===== src/rtl/load_store_unit.sv =====
// Load/store unit: byte/half/word access to a word-wide data memory.
// Optional LSU_MISALIGN_TRAP_EN: trap misaligned requests instead of aligning.
module load_store_unit #(
  parameter int WIDTH = 32
) (
  input  logic             clk,
  input  logic             rst_n,
  input  logic             req_i,
  input  logic             we_i,
  input  logic [1:0]       size_i,
  input  logic             unsigned_i,
  input  logic [WIDTH-1:0] addr_i,
  input  logic [WIDTH-1:0] data_i,
  output logic             busy_o,
  output logic             done_o,
  output logic [WIDTH-1:0] data_o,
  output logic             err_o,
  output logic             mem_cs_o,
  output logic             mem_we_o,
  output logic [WIDTH-1:0] mem_addr_o,
  output logic [WIDTH-1:0] mem_data_o,
  input  logic [WIDTH-1:0] mem_data_i
);

  typedef enum logic [1:0] {
    IDLE, RD, CAP, WR
  } state_t;

  state_t      state_q, state_d;
  logic        we_q, uns_q;
  logic [1:0]  size_q, off_q;
  logic [15:0] wdat_q;

  logic        accept, trap;
  logic [1:0]  size_n, off_n;
  logic [7:0]  lane_b;
  logic [15:0] lane_h;
  logic [WIDTH-1:0] ld_val, merged;

  assign accept = (state_q == IDLE) && req_i;

  // Illegal size 11 behaves as a word access.
  assign size_n = (size_i == 2'b11) ? 2'b10 : size_i;

`ifdef LSU_MISALIGN_TRAP_EN
  logic misal;
  assign misal = (size_i == 2'b11)
               | ((size_i == 2'b01) & addr_i[0])
               | ((size_i == 2'b10) & |addr_i[1:0]);
  assign trap  = misal;
  assign off_n = addr_i[1:0];
`else
  assign trap = 1'b0;
  // Misaligned offsets are rounded down to the access size.
  always_comb begin
    off_n = 2'b00;
    unique case (size_n)
      2'b00:   off_n = addr_i[1:0];
      2'b01:   off_n = {addr_i[1], 1'b0};
      default: off_n = 2'b00;
    endcase
  end
`endif

  assign lane_b = mem_data_i[{off_q, 3'b000} +: 8];
  assign lane_h = mem_data_i[{off_q[1], 4'h0} +: 16];

  // Load lane extraction with sign or zero extension.
  always_comb begin
    ld_val = mem_data_i;
    unique case (size_q)
      2'b00: ld_val = {{(WIDTH-8){~uns_q & lane_b[7]}}, lane_b};
      2'b01: ld_val = {{(WIDTH-16){~uns_q & lane_h[15]}}, lane_h};
      default: ld_val = mem_data_i;
    endcase
  end

  // Sub-word store merge into the word just read.
  always_comb begin
    merged = mem_data_i;
    unique case (size_q)
      2'b00: merged[{off_q, 3'b000} +: 8] = wdat_q[7:0];
      2'b01: merged[{off_q[1], 4'h0} +: 16] = wdat_q;
      default: merged = mem_data_i;
    endcase
  end

  // Next-state logic.
  always_comb begin
    state_d = state_q;
    unique case (state_q)
      IDLE: begin
        if (req_i && !trap) begin
          if (we_i && size_n == 2'b10) state_d = WR;
          else                         state_d = RD;
        end
      end
      RD:  state_d = CAP;
      CAP: state_d = we_q ? WR : IDLE;
      WR:  state_d = IDLE;
      default: state_d = IDLE;
    endcase
  end

  assign busy_o   = (state_q != IDLE);
  assign mem_cs_o = (state_q != IDLE);
  assign mem_we_o = (state_q == WR);

  // State register.
  always_ff @(posedge clk or negedge rst_n) begin
    if (!rst_n) state_q <= IDLE;
    else        state_q <= state_d;
  end

  // Request capture, load result, write data and completion pulse.
  always_ff @(posedge clk or negedge rst_n) begin
    if (!rst_n) begin
      we_q       <= 1'b0;
      uns_q      <= 1'b0;
      size_q     <= 2'b00;
      off_q      <= 2'b00;
      wdat_q     <= '0;
      done_o     <= 1'b0;
      data_o     <= '0;
      mem_addr_o <= '0;
      mem_data_o <= '0;
    end else begin
      done_o <= 1'b0;
      if (accept) begin
        we_q       <= we_i;
        uns_q      <= unsigned_i;
        size_q     <= size_n;
        off_q      <= off_n;
        wdat_q     <= data_i[15:0];
        mem_addr_o <= {addr_i[WIDTH-1:2], 2'b00};
        if (trap) done_o <= 1'b1;
        else if (we_i && size_n == 2'b10) mem_data_o <= data_i;
      end
      if (state_q == CAP) begin
        if (we_q) mem_data_o <= merged;
        else begin
          data_o <= ld_val;
          done_o <= 1'b1;
        end
      end
      if (state_q == WR) done_o <= 1'b1;
    end
  end

`ifdef LSU_MISALIGN_TRAP_EN
  // Misalignment pulse alongside the trap completion.
  always_ff @(posedge clk or negedge rst_n) begin
    if (!rst_n) err_o <= 1'b0;
    else        err_o <= accept & trap;
  end
`else
  assign err_o = 1'b0;
`endif

endmodule

===== config.mk =====
export PLATFORM = asap7
export DESIGN_NAME = load_store_unit
export DESIGN_NICKNAME = d
export VERILOG_FILES = /design/src/rtl/load_store_unit.sv
export SDC_FILE = /design/constraint.sdc
export NUM_CORES = 1
export LEC_CHECK = 0
export ABC_AREA = 1
export BUFFER_PORTS_ARGS = -buffer_cell BUFx2_ASAP7_75t_R
export CORE_ASPECT_RATIO = 0.5
export CORE_MARGIN = 1
export CORE_UTILIZATION = 30
export CORNER = BC
export CTS_BUF_LIST = BUFx8_ASAP7_75t_R BUFx16f_ASAP7_75t_R
export DETAILED_ROUTE_END_ITERATION = 8
export PLACE_DENSITY = 0.59
export SYNTH_ARGS = -nofsm -noshare
export SYNTH_HDL_FRONTEND = slang
export SYNTH_SLANG_ARGS = --single-unit

===== constraint.sdc =====
# times in ps, capacitances in fF
create_clock -name clk -period 270 [get_ports clk]
set_clock_uncertainty 20 [all_clocks]
set_input_delay 27 -clock clk [delete_from_list [all_inputs] [get_ports clk]]
set_output_delay 27 -clock clk [all_outputs]
set_load 2 [all_outputs]

==> results of run 1 <==
[critical path: cells and delay by family, from the launching register on]
family          cells  cell delay [ps]
simple gates        3               40
compound gates      2               28
buf+inv             5               95
flops               1               52
[state kept, by name (all words and copies together) (netlist names), 2 cells and up]
name / flops
mem_data_o: 32
data_o: 32
wdat_q: 16
state_q: 2
mem_addr_o: 30
size_q: 2
off_q: 2
[cell usage after synthesis (all sizes together)]
library cell,number
AOI21,71
NAND3,7
AO21,82
OR2,1
OA21,19
AOI211,10
AOI221,1
OAI21,60
NOR2,150
OA22,1
TIELO,1
AND3,25
DFFASRHQN,119
AND2,56
NOR3,2
NAND2,96
TIEHI,1
BUF,55
AO22,13
INV,130
[report_power, final]
part           internal, mW  total [mW]  switching, mW
Combinational          1.44        3.08           1.64
Clock                 0.598       0.975          0.377
Sequential             1.17        1.47          0.296
[worst max-delay path by stage]
stage                           to  startpoint  slack, ps  cells past startpoint
floorplan            mem_data_o[2]  state_q[0]         56                      7
global placement    mem_data_o[31]   size_q[0]         40                      6
detailed placement  mem_data_o[16]    off_q[1]         38                      6
CTS                     data_o[11]  state_q[0]         17                     10
global route            data_o[11]  state_q[0]          4                     10
finish                  data_o[11]  state_q[0]          9                     10
[metrics by stage]
step	util	std cells	area, µm²	worst slack, ps	total power, mW
after floorplan	-	1020	120	56.0	3.48
after global placement	0.367	1322	137	40.0	4.07
after detailed placement	0.367	1322	137	37.6	4.09
after CTS	0.439	1626	163	17.2	5.44
after global routing	0.459	1730	171	3.95	5.70
final	0.459	1730	171	8.88	5.52
[layout make-up]
type                    count  share of cell area
repair buffers            607               0.264
clock inverters            15             0.00871
multi-input cells         594               0.345
clock buffers              17              0.0311
well taps                 126              0.0215
inverters                 130              0.0342
flip-flops and latches    119               0.264
tie cells                 122              0.0312
[what timing repair did]
item,4_1_cts,5_1_grt
gates resized for setup,0,0
hold buffers,272,104
endpoints found under the hold margin,158,97
endpoints found under the setup margin,0,0
[cell families after synthesis]
kind of cell	count (synthesis)
DFF	119
AOI/OAI and AO/OA	257
other	2
and+or+nand+nor	337
buffers and inverters	185
[layer usage]
metal	global-route usage	routed length [µm]	share of wire	vias up
M1	-	-	-	4101
M2	0.188	1250	0.35	5817
M5	0.0364	238	0.067	2
M4	0.0221	251	0.070	248
M7	0	0	0	-
M3	0.191	1840	0.51	643
M6	0	0	0	0
==> results.py, run 1 <==
metrics = {
    "clocking": {
        "cts-htree-levels": 4,
        "cts_tree": "done",
        "cts_sinks": 119,
        "clock_latency_ps": 60,
        "path_clk_slew_ps": 9,
        "cts_root_buffer": "BUFx8",
        "postCtsSetupRepairBufs": 0,
        "numCtsBuffers": 17,
        "cts_buffer_depth": 2,
    },
    "global_route": {
        "grt_pass1_vias": 9992,
        "grt_max_degree": 57,
        "grt_pass1_wl_mm": 5.17,
        "grt_use_total": 0.0900,
        "grt_overflow_total": 0,
    },
    "drt": {
        "detail-route-antenna-nets": 0,
        "drt_iter0_markers": 176,
        "firstDrtPassIters": 4,
        "route.detailed.drc": 0,
        "num_vias": 10811,
        "viasPerCell": 6.25,
        "wire_per_inst_um": 2.07,
        "routed_wl_mm": 3.58,
    },
    "sta": {
        "whs_ps": 1.25,
        "rsz0062_at_grt": "no",
        "finalSetupTns_ps": 0,
        "setup_viol": 0,
        "min_period_ps": 261,
        "fmax_ghz": 3.83,
        "drv_slew": 0,
        "max-slew-margin-rel": 0.440,
        "final-hold-violation-count": 0,
        "tightest_slew_ps": 179,
        "fin_crit_sh": 0.967,
    },
    "min_path": {
        "hold_class": "primary input to register",
        "hold_start": "mem_data_i[30]",
        "holdPathEnd": "mem_data_o[30]",
        "holdPathStages": 6,
    },
    "cells_and_area": {
        "layout_commonest_cell": "BUFx2",
        "multi_input_area_um2": 58.9,
        "antenna_cells": 0,
        "nets": 1694,
        "drive_gt1_frac": 0.454,
        "mostFrequentLayoutCells": "BUFx2, NOR2x1, INVx1",
        "fillers": 1798,
        "regArea_um2": 45.1,
        "area_growth_pct": 49.4,
    },
    "synth": {
        "ys_seq_area_frac": 0.394,
        "synth_top_area_share": 0.394,
        "synthTopCellsByArea": "DFFASRHQNx1, NOR2x1, AOI21x1",
        "synth_comb_area_leader": "simple AND/OR/NAND/NOR gates",
        "synthXorXnorAreaFrac": 0,
        "ys.warnings.count": 1,
        "yosys.area_share.simple": 0.268,
        "synth_compound_area_frac": 0.247,
        "synth.avg_cell_area_um2": 0.127,
        "yosysUniqueCellTypes": 29,
        "synth_top_cell_by_area": "DFFASRHQNx1",
        "syn-instance-count": 900,
        "ys_seq_elements": 119,
        "synth-adder-area-share": 0,
        "syn_area_um2": 114,
    },
    "setup_path": {
        "critPathArrivalTime_ps": 287,
        "path_cells": "INVx1 -> NOR2x1 -> NAND2x1 -> BUFx3 -> AO21x1 -> BUFx2 -> NOR2x1 -> BUFx2 -> AOI21x1 -> BUFx2",
        "r2r_start": "state_q[0]",
        "start_kind": "register",
        "crit_slowest_cell": "DFFASRHQNx1",
        "crit_fanout": 37,
        "cp-end-kind": "register",
        "cp_slowest_stage_delay_ps": 52,
        "criticalPathCategory": "register to register",
        "ff2ff_setup_slack_ps": 9,
        "r2r_end": "data_o[11]",
        "critPathMostFrequentCell": "BUFx2",
        "reg2regPathDepth": 10,
        "required_ps": 296,
    },
    "floorplanning": {
        "die-width_um": 29.6,
        "rows": 50,
        "floorplan.initialDensity": 0.308,
        "die_area_um2": 468,
        "ioPinCount": 204,
        "core-area_um2": 372,
        "die_y_um": 15.8,
    },
    "placed_design": {
        "dp_hpwl_mm": 2.53,
        "port_buffers": 200,
        "place.gp.congestion": 0.616,
    },
    "outcome": {
        "status": "completed",
    },
    "job": {
        "maxCapViolCount": 0,
    },
    "power": {
        "vdd_drop_max_mv": 7.99,
        "p_leak_nw": 89.6,
        "p_per_area_mw_per_mm2": 32300,
    },
}
Power figures use the tool's default switching activity.
==> run 2, diff against run 1 <==
--- a/config.mk
+++ b/config.mk
@@ -13,7 +13,8 @@
 export CORNER = BC
 export CTS_BUF_LIST = BUFx8_ASAP7_75t_R BUFx16f_ASAP7_75t_R
 export DETAILED_ROUTE_END_ITERATION = 8
-export PLACE_DENSITY = 0.59
+export PLACE_DENSITY = 0.61
+export SKIP_LAST_GASP = 1
 export SYNTH_ARGS = -nofsm -noshare
 export SYNTH_HDL_FRONTEND = slang
 export SYNTH_SLANG_ARGS = --single-unit
==> constraint.sdc (replaced) <==
# times in ps, capacitances in fF
create_clock -name clk -period 270 [get_ports clk]
set_clock_uncertainty 20 [all_clocks]
set_input_delay 27 -clock clk [delete_from_list [all_inputs] [get_ports clk]]
set_output_delay 27 -clock clk [all_outputs]
set_load 0.5 [all_outputs]
==> results.py, run 2 (synthesis gave the netlist of run 1 again) <==
metrics = {
    "drt": {
        "detail-route-antenna-nets": 0,
        "viasPerCell": 6.24,
        "route.m3.wl_mm": 1.80,
        "route.detailed.drc": 0,
        "dr_wl_m4_um": 268,
        "wl_m2_mm": 1.21,
        "num_vias": 10671,
        "drt_iter0_markers": 128,
        "firstDrtPassIters": 4,
        "wire_per_inst_um": 2.03,
        "routed_wl_mm": 3.48,
    },
    "global_route": {
        "grt_overflow_total": 0,
        "grt_pass1_wl_mm": 5.14,
        "grt_pass1_vias": 10045,
        "grt_use_total": 0.0885,
        "grt_max_degree": 57,
    },
    "setup_path": {
        "crit_fanout": 15,
        "critPathArrivalTime_ps": 294,
        "cp_slowest_stage_delay_ps": 70,
        "r2r_end": "data_o[13]",
        "crit_slowest_cell": "DFFASRHQNx1",
        "r2r_start": "size_q[1]",
        "cp-end-kind": "register",
        "ff2ff_setup_slack_ps": 10,
        "criticalPathCategory": "register to register",
        "required_ps": 304,
        "reg2regPathDepth": 7,
        "start_kind": "register",
        "path_cells": "NAND2x1 -> BUFx3 -> NOR2x1 -> NOR2x1 -> BUFx2 -> AOI21x1 -> BUFx2",
    },
    "clocking": {
        "cts_buffer_depth": 2,
        "cts_root_buffer": "BUFx8",
        "cts_sinks": 119,
        "path_clk_slew_ps": 10,
        "cts_tree": "done",
        "cts-htree-levels": 4,
        "clock_latency_ps": 59,
        "numCtsBuffers": 17,
        "postCtsSetupRepairBufs": 0,
    },
    "sta": {
        "final-hold-violation-count": 1,
        "finalSetupTns_ps": 0,
        "setup_viol": 0,
        "fin_crit_sh": 0.962,
        "rsz0062_at_grt": "no",
        "drv_slew": 0,
        "tightest_slew_ps": 117,
        "min_period_ps": 260,
        "max-slew-margin-rel": 0.636,
        "whs_ps": -0.608,
        "fmax_ghz": 3.85,
    },
    "placed_design": {
        "place.gp.congestion": 0.589,
        "dp_hpwl_mm": 2.47,
        "port_buffers": 200,
    },
    "power": {
        "p_leak_nw": 88.2,
        "p_per_area_mw_per_mm2": 31400,
        "combPwrFrac": 0.546,
        "seqPwrFrac": 0.275,
        "switching_share": 0.397,
        "p_switching_mw": 2.11,
        "internal-power_mw": 3.20,
        "p_clk_frac": 0.179,
        "p_total_mw": 5.31,
        "vdd_drop_max_mv": 9.22,
    },
    "outcome": {
        "status": "complete, but fails checks",
        "violations": "negative hold slack",
    },
    "floorplanning": {
        "floorplan.initialDensity": 0.308,
        "rows": 50,
        "die_y_um": 15.8,
        "die-width_um": 29.6,
        "ioPinCount": 204,
        "die_area_um2": 468,
        "core-area_um2": 372,
    },
    "cells_and_area": {
        "layout_commonest_cell": "BUFx2",
        "utilization": 0.455,
        "antenna_cells": 0,
        "reg.largest.list": "data_o: 32 flops, mem_data_o: 32 flops, mem_addr_o: 30 flops",
        "mostFrequentLayoutCells": "BUFx2, NOR2x1, INVx1",
        "fillers": 1835,
        "drive_gt1_frac": 0.446,
        "nets": 1675,
        "area_growth_pct": 47.8,
    },
    "min_path": {
        "hold_class": "primary input to register",
        "hold_start": "mem_data_i[29]",
        "holdPathEnd": "data_o[29]",
        "holdPathStages": 6,
    },
    "job": {
        "maxCapViolCount": 0,
    },
}
-- run 2: changes by cell type in the layout (fill, tap and decap cells not counted), sizes merged --
cell and delta:
BUF -17, CKINVDC -1, INV -2
-- run 2: how the worst max path moves through the flow --
stage               start       endpoint  slack, ps
2_1_floorplan  state_q[0]  mem_data_o[2]         56
3_3_place_gp     off_q[0]     data_o[17]         36
3_5_place_dp     off_q[0]     data_o[17]         33
4_1_cts         size_q[1]     data_o[13]         16
5_1_grt         size_q[1]     data_o[13]          5
6_report        size_q[1]     data_o[13]         10
-- run 2: metal layers --
| layer | track usage | part of all wire | vias to the layer above |
|---|---|---|---|
| M6 | 0 | 0.00086 | 0 |
| M1 | - | - | 4062 |
| M5 | 0.0351 | 0.058 | 2 |
| M2 | 0.187 | 0.35 | 5721 |
| M7 | 0 | 0 | - |
| M4 | 0.0203 | 0.077 | 217 |
| M3 | 0.189 | 0.52 | 669 |
-- run 2: final cells by class --
| class | instances | area [µm²] | share of cell area |
|---|---|---|---|
| multi-input cells | 594 | 58.9 | 0.348 |
| flip-flops and latches | 119 | 45.1 | 0.267 |
| well taps | 126 | 3.67 | 0.0217 |
| tie cells | 122 | 5.34 | 0.0316 |
| clock buffers | 19 | 5.66 | 0.0335 |
| clock inverters | 12 | 0.758 | 0.00449 |
| repair buffers | 588 | 43.8 | 0.259 |
| inverters | 130 | 5.85 | 0.0346 |
-- run 2: power groups by stage --
stage	logic (mW)	clock network, mW	registers [mW]
6_report	2.90	0.949	1.46
4_1_cts	2.83	0.957	1.46
2_1_floorplan	1.93	0	1.39
3_3_place_gp	2.44	0	1.46
5_1_grt	3.03	0.981	1.48
3_5_place_dp	2.45	0	1.47
-- run 2: worst max-delay path: cells and delay by family (launching register included) --
family          cells  cell delay (ps)
simple gates        3               89
flops               1               70
compound gates      1                6
buf+inv             3               61
-- run 2: repair_timing --
action	4_1_cts	5_1_grt
endpoints found under the hold margin	169	84
resized for setup	0	0
hold buffers	273	87
-- run 2: through the flow --
step | setup slack [ps] | std cells | area, µm²
finish | 10.3 | 1710 | 169
global route | 4.81 | 1710 | 169
CTS | 15.5 | 1623 | 163
detailed placement | 32.5 | 1319 | 136
global placement | 36.4 | 1319 | 136
floorplan | 56.0 | 1020 | 120
==> run 3, diff against run 2 <==
--- a/config.mk
+++ b/config.mk
@@ -5,15 +5,14 @@
 export SDC_FILE = /design/constraint.sdc
 export NUM_CORES = 1
 export LEC_CHECK = 0
-export ABC_AREA = 1
 export BUFFER_PORTS_ARGS = -buffer_cell BUFx2_ASAP7_75t_R
 export CORE_ASPECT_RATIO = 0.5
 export CORE_MARGIN = 1
-export CORE_UTILIZATION = 30
+export CORE_UTILIZATION = 54
 export CORNER = BC
 export CTS_BUF_LIST = BUFx8_ASAP7_75t_R BUFx16f_ASAP7_75t_R
 export DETAILED_ROUTE_END_ITERATION = 8
-export PLACE_DENSITY = 0.61
+export PLACE_DENSITY = 0.92
 export SKIP_LAST_GASP = 1
 export SYNTH_ARGS = -nofsm -noshare
 export SYNTH_HDL_FRONTEND = slang
==> constraint.sdc (replaced) <==
# times in ps, capacitances in fF
create_clock -name clk -period 270 [get_ports clk]
set_clock_uncertainty 20 [all_clocks]
set_input_delay 27 -clock clk [delete_from_list [all_inputs] [get_ports clk]]
set_output_delay 27 -clock clk [all_outputs]
set_load 10 [all_outputs]
==> results.py, run 3 <==
metrics = {
    "outcome": {
        "status": "completed",
    },
    "setup_path": {
        "start_kind": "register",
        "critPathArrivalTime_ps": 283,
        "r2r_end": "mem_data_o[16]",
        "required_ps": 292,
        "path_cells": "INVx3 -> BUFx3 -> NAND2x1 -> AO21x1 -> AO222x2 -> AO221x1 -> BUFx2",
        "reg2regPathDepth": 7,
        "ff2ff_setup_slack_ps": 10,
        "cp-end-kind": "register",
        "r2r_start": "off_q[1]",
        "cp_slowest_stage_delay_ps": 64,
        "crit_fanout": 20,
        "crit_slowest_cell": "DFFASRHQNx1",
        "criticalPathCategory": "register to register",
    },
    "clocking": {
        "cts_tree": "done",
        "clock_latency_ps": 60,
        "cts_buffer_depth": 2,
        "path_clk_slew_ps": 9,
        "numCtsBuffers": 17,
        "cts-htree-levels": 4,
        "cts-resized-gates": 0,
        "cts_root_buffer": "BUFx8",
        "cts_sinks": 119,
    },
    "sta": {
        "rsz0062_at_grt": "no",
        "final-hold-violation-count": 0,
        "min_period_ps": 260,
        "fmax_ghz": 3.84,
        "tightest_slew_ps": 176,
        "drv_slew": 0,
        "max-slew-margin-rel": 0.449,
        "finalSetupTns_ps": 0,
        "fin_crit_sh": 0.965,
        "whs_ps": 0.0320,
        "setup_viol": 0,
    },
    "synth": {
        "ys_seq_area_frac": 0.455,
        "synth_flop_cell": "DFFASRHQNx1",
        "synth_top_cell_by_area": "DFFASRHQNx1",
        "synth-adder-area-share": 0,
        "synthXorXnorAreaFrac": 0,
        "syn-instance-count": 730,
        "yosys-top-cells-count": "DFFASRHQNx1, INVx1, AO21x1",
        "synthTopCellsByArea": "DFFASRHQNx1, AO21x1, AND2x2",
        "ys.warnings.count": 1,
        "synthMostInstantiatedCell": "DFFASRHQNx1",
        "synth.avg_cell_area_um2": 0.136,
        "synth_compound_area_frac": 0.252,
        "synth_comb_area_leader": "compound AO/OA/AOI/OAI gates",
        "ys_seq_elements": 119,
        "async_flop_share": 1.00,
        "yosysUniqueCellTypes": 36,
        "yosys.area_share.simple": 0.195,
        "syn_area_um2": 99.1,
        "synth_top_area_share": 0.455,
    },
    "global_route": {
        "grt_max_degree": 49,
        "grt_pass1_vias": 9526,
        "grt_pass1_wl_mm": 4.93,
        "grt_overflow_total": 0,
        "grt_use_total": 0.160,
    },
    "drt": {
        "num_vias": 10869,
        "wl_m2_um": 910,
        "dr_wl_m4_um": 730,
        "wire_per_inst_um": 2.61,
        "viasPerCell": 7.77,
        "firstDrtPassIters": 4,
        "detail-route-antenna-nets": 0,
        "route.detailed.drc": 0,
        "drt_iter0_markers": 406,
        "route.m3.wl_mm": 1.72,
        "routed_wl_mm": 3.65,
    },
    "cells_and_area": {
        "area_growth_pct": 47.2,
        "nets": 1421,
        "reg.largest.list": "data_o: 32 flops, mem_data_o: 32 flops, mem_addr_o: 30 flops",
        "fin_cells": 1399,
        "antenna_cells": 0,
        "mostFrequentLayoutCells": "BUFx2, DFFASRHQNx1, TIEHIx1",
        "drive_gt1_frac": 0.534,
        "layout_commonest_cell": "BUFx2",
    },
    "power": {
        "vdd_drop_max_mv": 12.0,
        "p_leak_nw": 77.1,
        "p_total_mw": 5.73,
        "p_per_area_mw_per_mm2": 39300,
    },
    "floorplanning": {
        "die_y_um": 11.6,
        "die_area_um2": 245,
        "die-width_um": 21.2,
        "rows": 35,
        "ioPinCount": 204,
        "floorplan.initialDensity": 0.548,
        "core-area_um2": 181,
    },
    "job": {
        "maxCapViolCount": 0,
    },
    "placed_design": {
        "port_buffers": 200,
        "dp_hpwl_mm": 1.93,
        "dp_cells": 1087,
        "place.gp.congestion": 0.618,
    },
    "min_path": {
        "hold_class": "primary input to register",
        "hold_start": "mem_data_i[21]",
        "holdPathEnd": "data_o[21]",
        "holdPathStages": 4,
    },
}
run 3: cell count changes after synthesis, sizes merged, moves of 25 or more:
cell | previous run | this run
AOI21 | 71 | 5
NAND2 | 96 | 40
NOR2 | 150 | 21
OA211 | 0 | 25
OAI21 | 60 | 3
OR3 | 0 | 26
run 3: worst max path at each step:
stage	cells after the start	start	slack (ps)	to
after floorplan	5	state_q[0]	52	mem_addr_o[11]
after global placement	6	off_q[1]	45	mem_data_o[23]
after detailed placement	6	off_q[1]	42	mem_data_o[20]
after CTS	7	off_q[1]	25	mem_data_o[18]
after global routing	7	off_q[1]	8	mem_data_o[16]
final	7	off_q[1]	10	mem_data_o[16]
run 3: metrics by stage:
step,utilization,setup WS (ps),instance area (µm²)
final,0.807,9.57,146
after global routing,0.807,8.18,146
after CTS,0.784,25.3,142
after detailed placement,0.657,42.4,119
after global placement,0.657,45.3,119
after floorplan,-,52.4,104
run 3: cell type report:
class	instances	area, µm²
Clock buffer	21	6.01
Clock inverter	9	0.627
Fill cell	615	34.8
Inverter	121	5.37
Multi-Input combinational cell	435	44.3
Sequential cell	119	45.1
Tap cell	70	2.04
Tie cell	122	5.34
Timing Repair Buffer	502	37.1
run 3: cells by family (layout without fill, tap and decap cells):
| logic type | Yosys count | in the layout |
|---|---|---|
| simple gates | 216 | 216 |
| other cells | 2 | 122 |
| compound gates | 219 | 219 |
| flops | 119 | 119 |
| buf+inv | 174 | 653 |
run 3: metal layers:
layer | share of wire | up-vias | track usage
M1 | - | 3525 | -
M2 | 0.25 | 5337 | 0.318
M3 | 0.47 | 1619 | 0.323
M4 | 0.20 | 373 | 0.0759
M5 | 0.076 | 15 | 0.0711
M6 | 0.0019 | 0 | 0
M7 | 0 | - | 0
run 3: power by group:
group,switching [mW],internal (mW)
combinational,2.14,1.28
sequential,0.205,1.13
clock,0.337,0.645
run 3: critical path, delay by kind of cell (launching register included):
family | cells | cell delay (ps)
DFF | 1 | 64
and+or+nand+nor | 1 | 27
AOI/OAI and AO/OA | 3 | 60
buffers and inverters | 3 | 70
run 3: repair_timing:
action | 4_1_cts | 5_1_grt
hold buffers | 224 | 58
endpoints found under the setup margin | 0 | 0
setup buffers | 0 | 0
endpoints found under the hold margin | 165 | 49
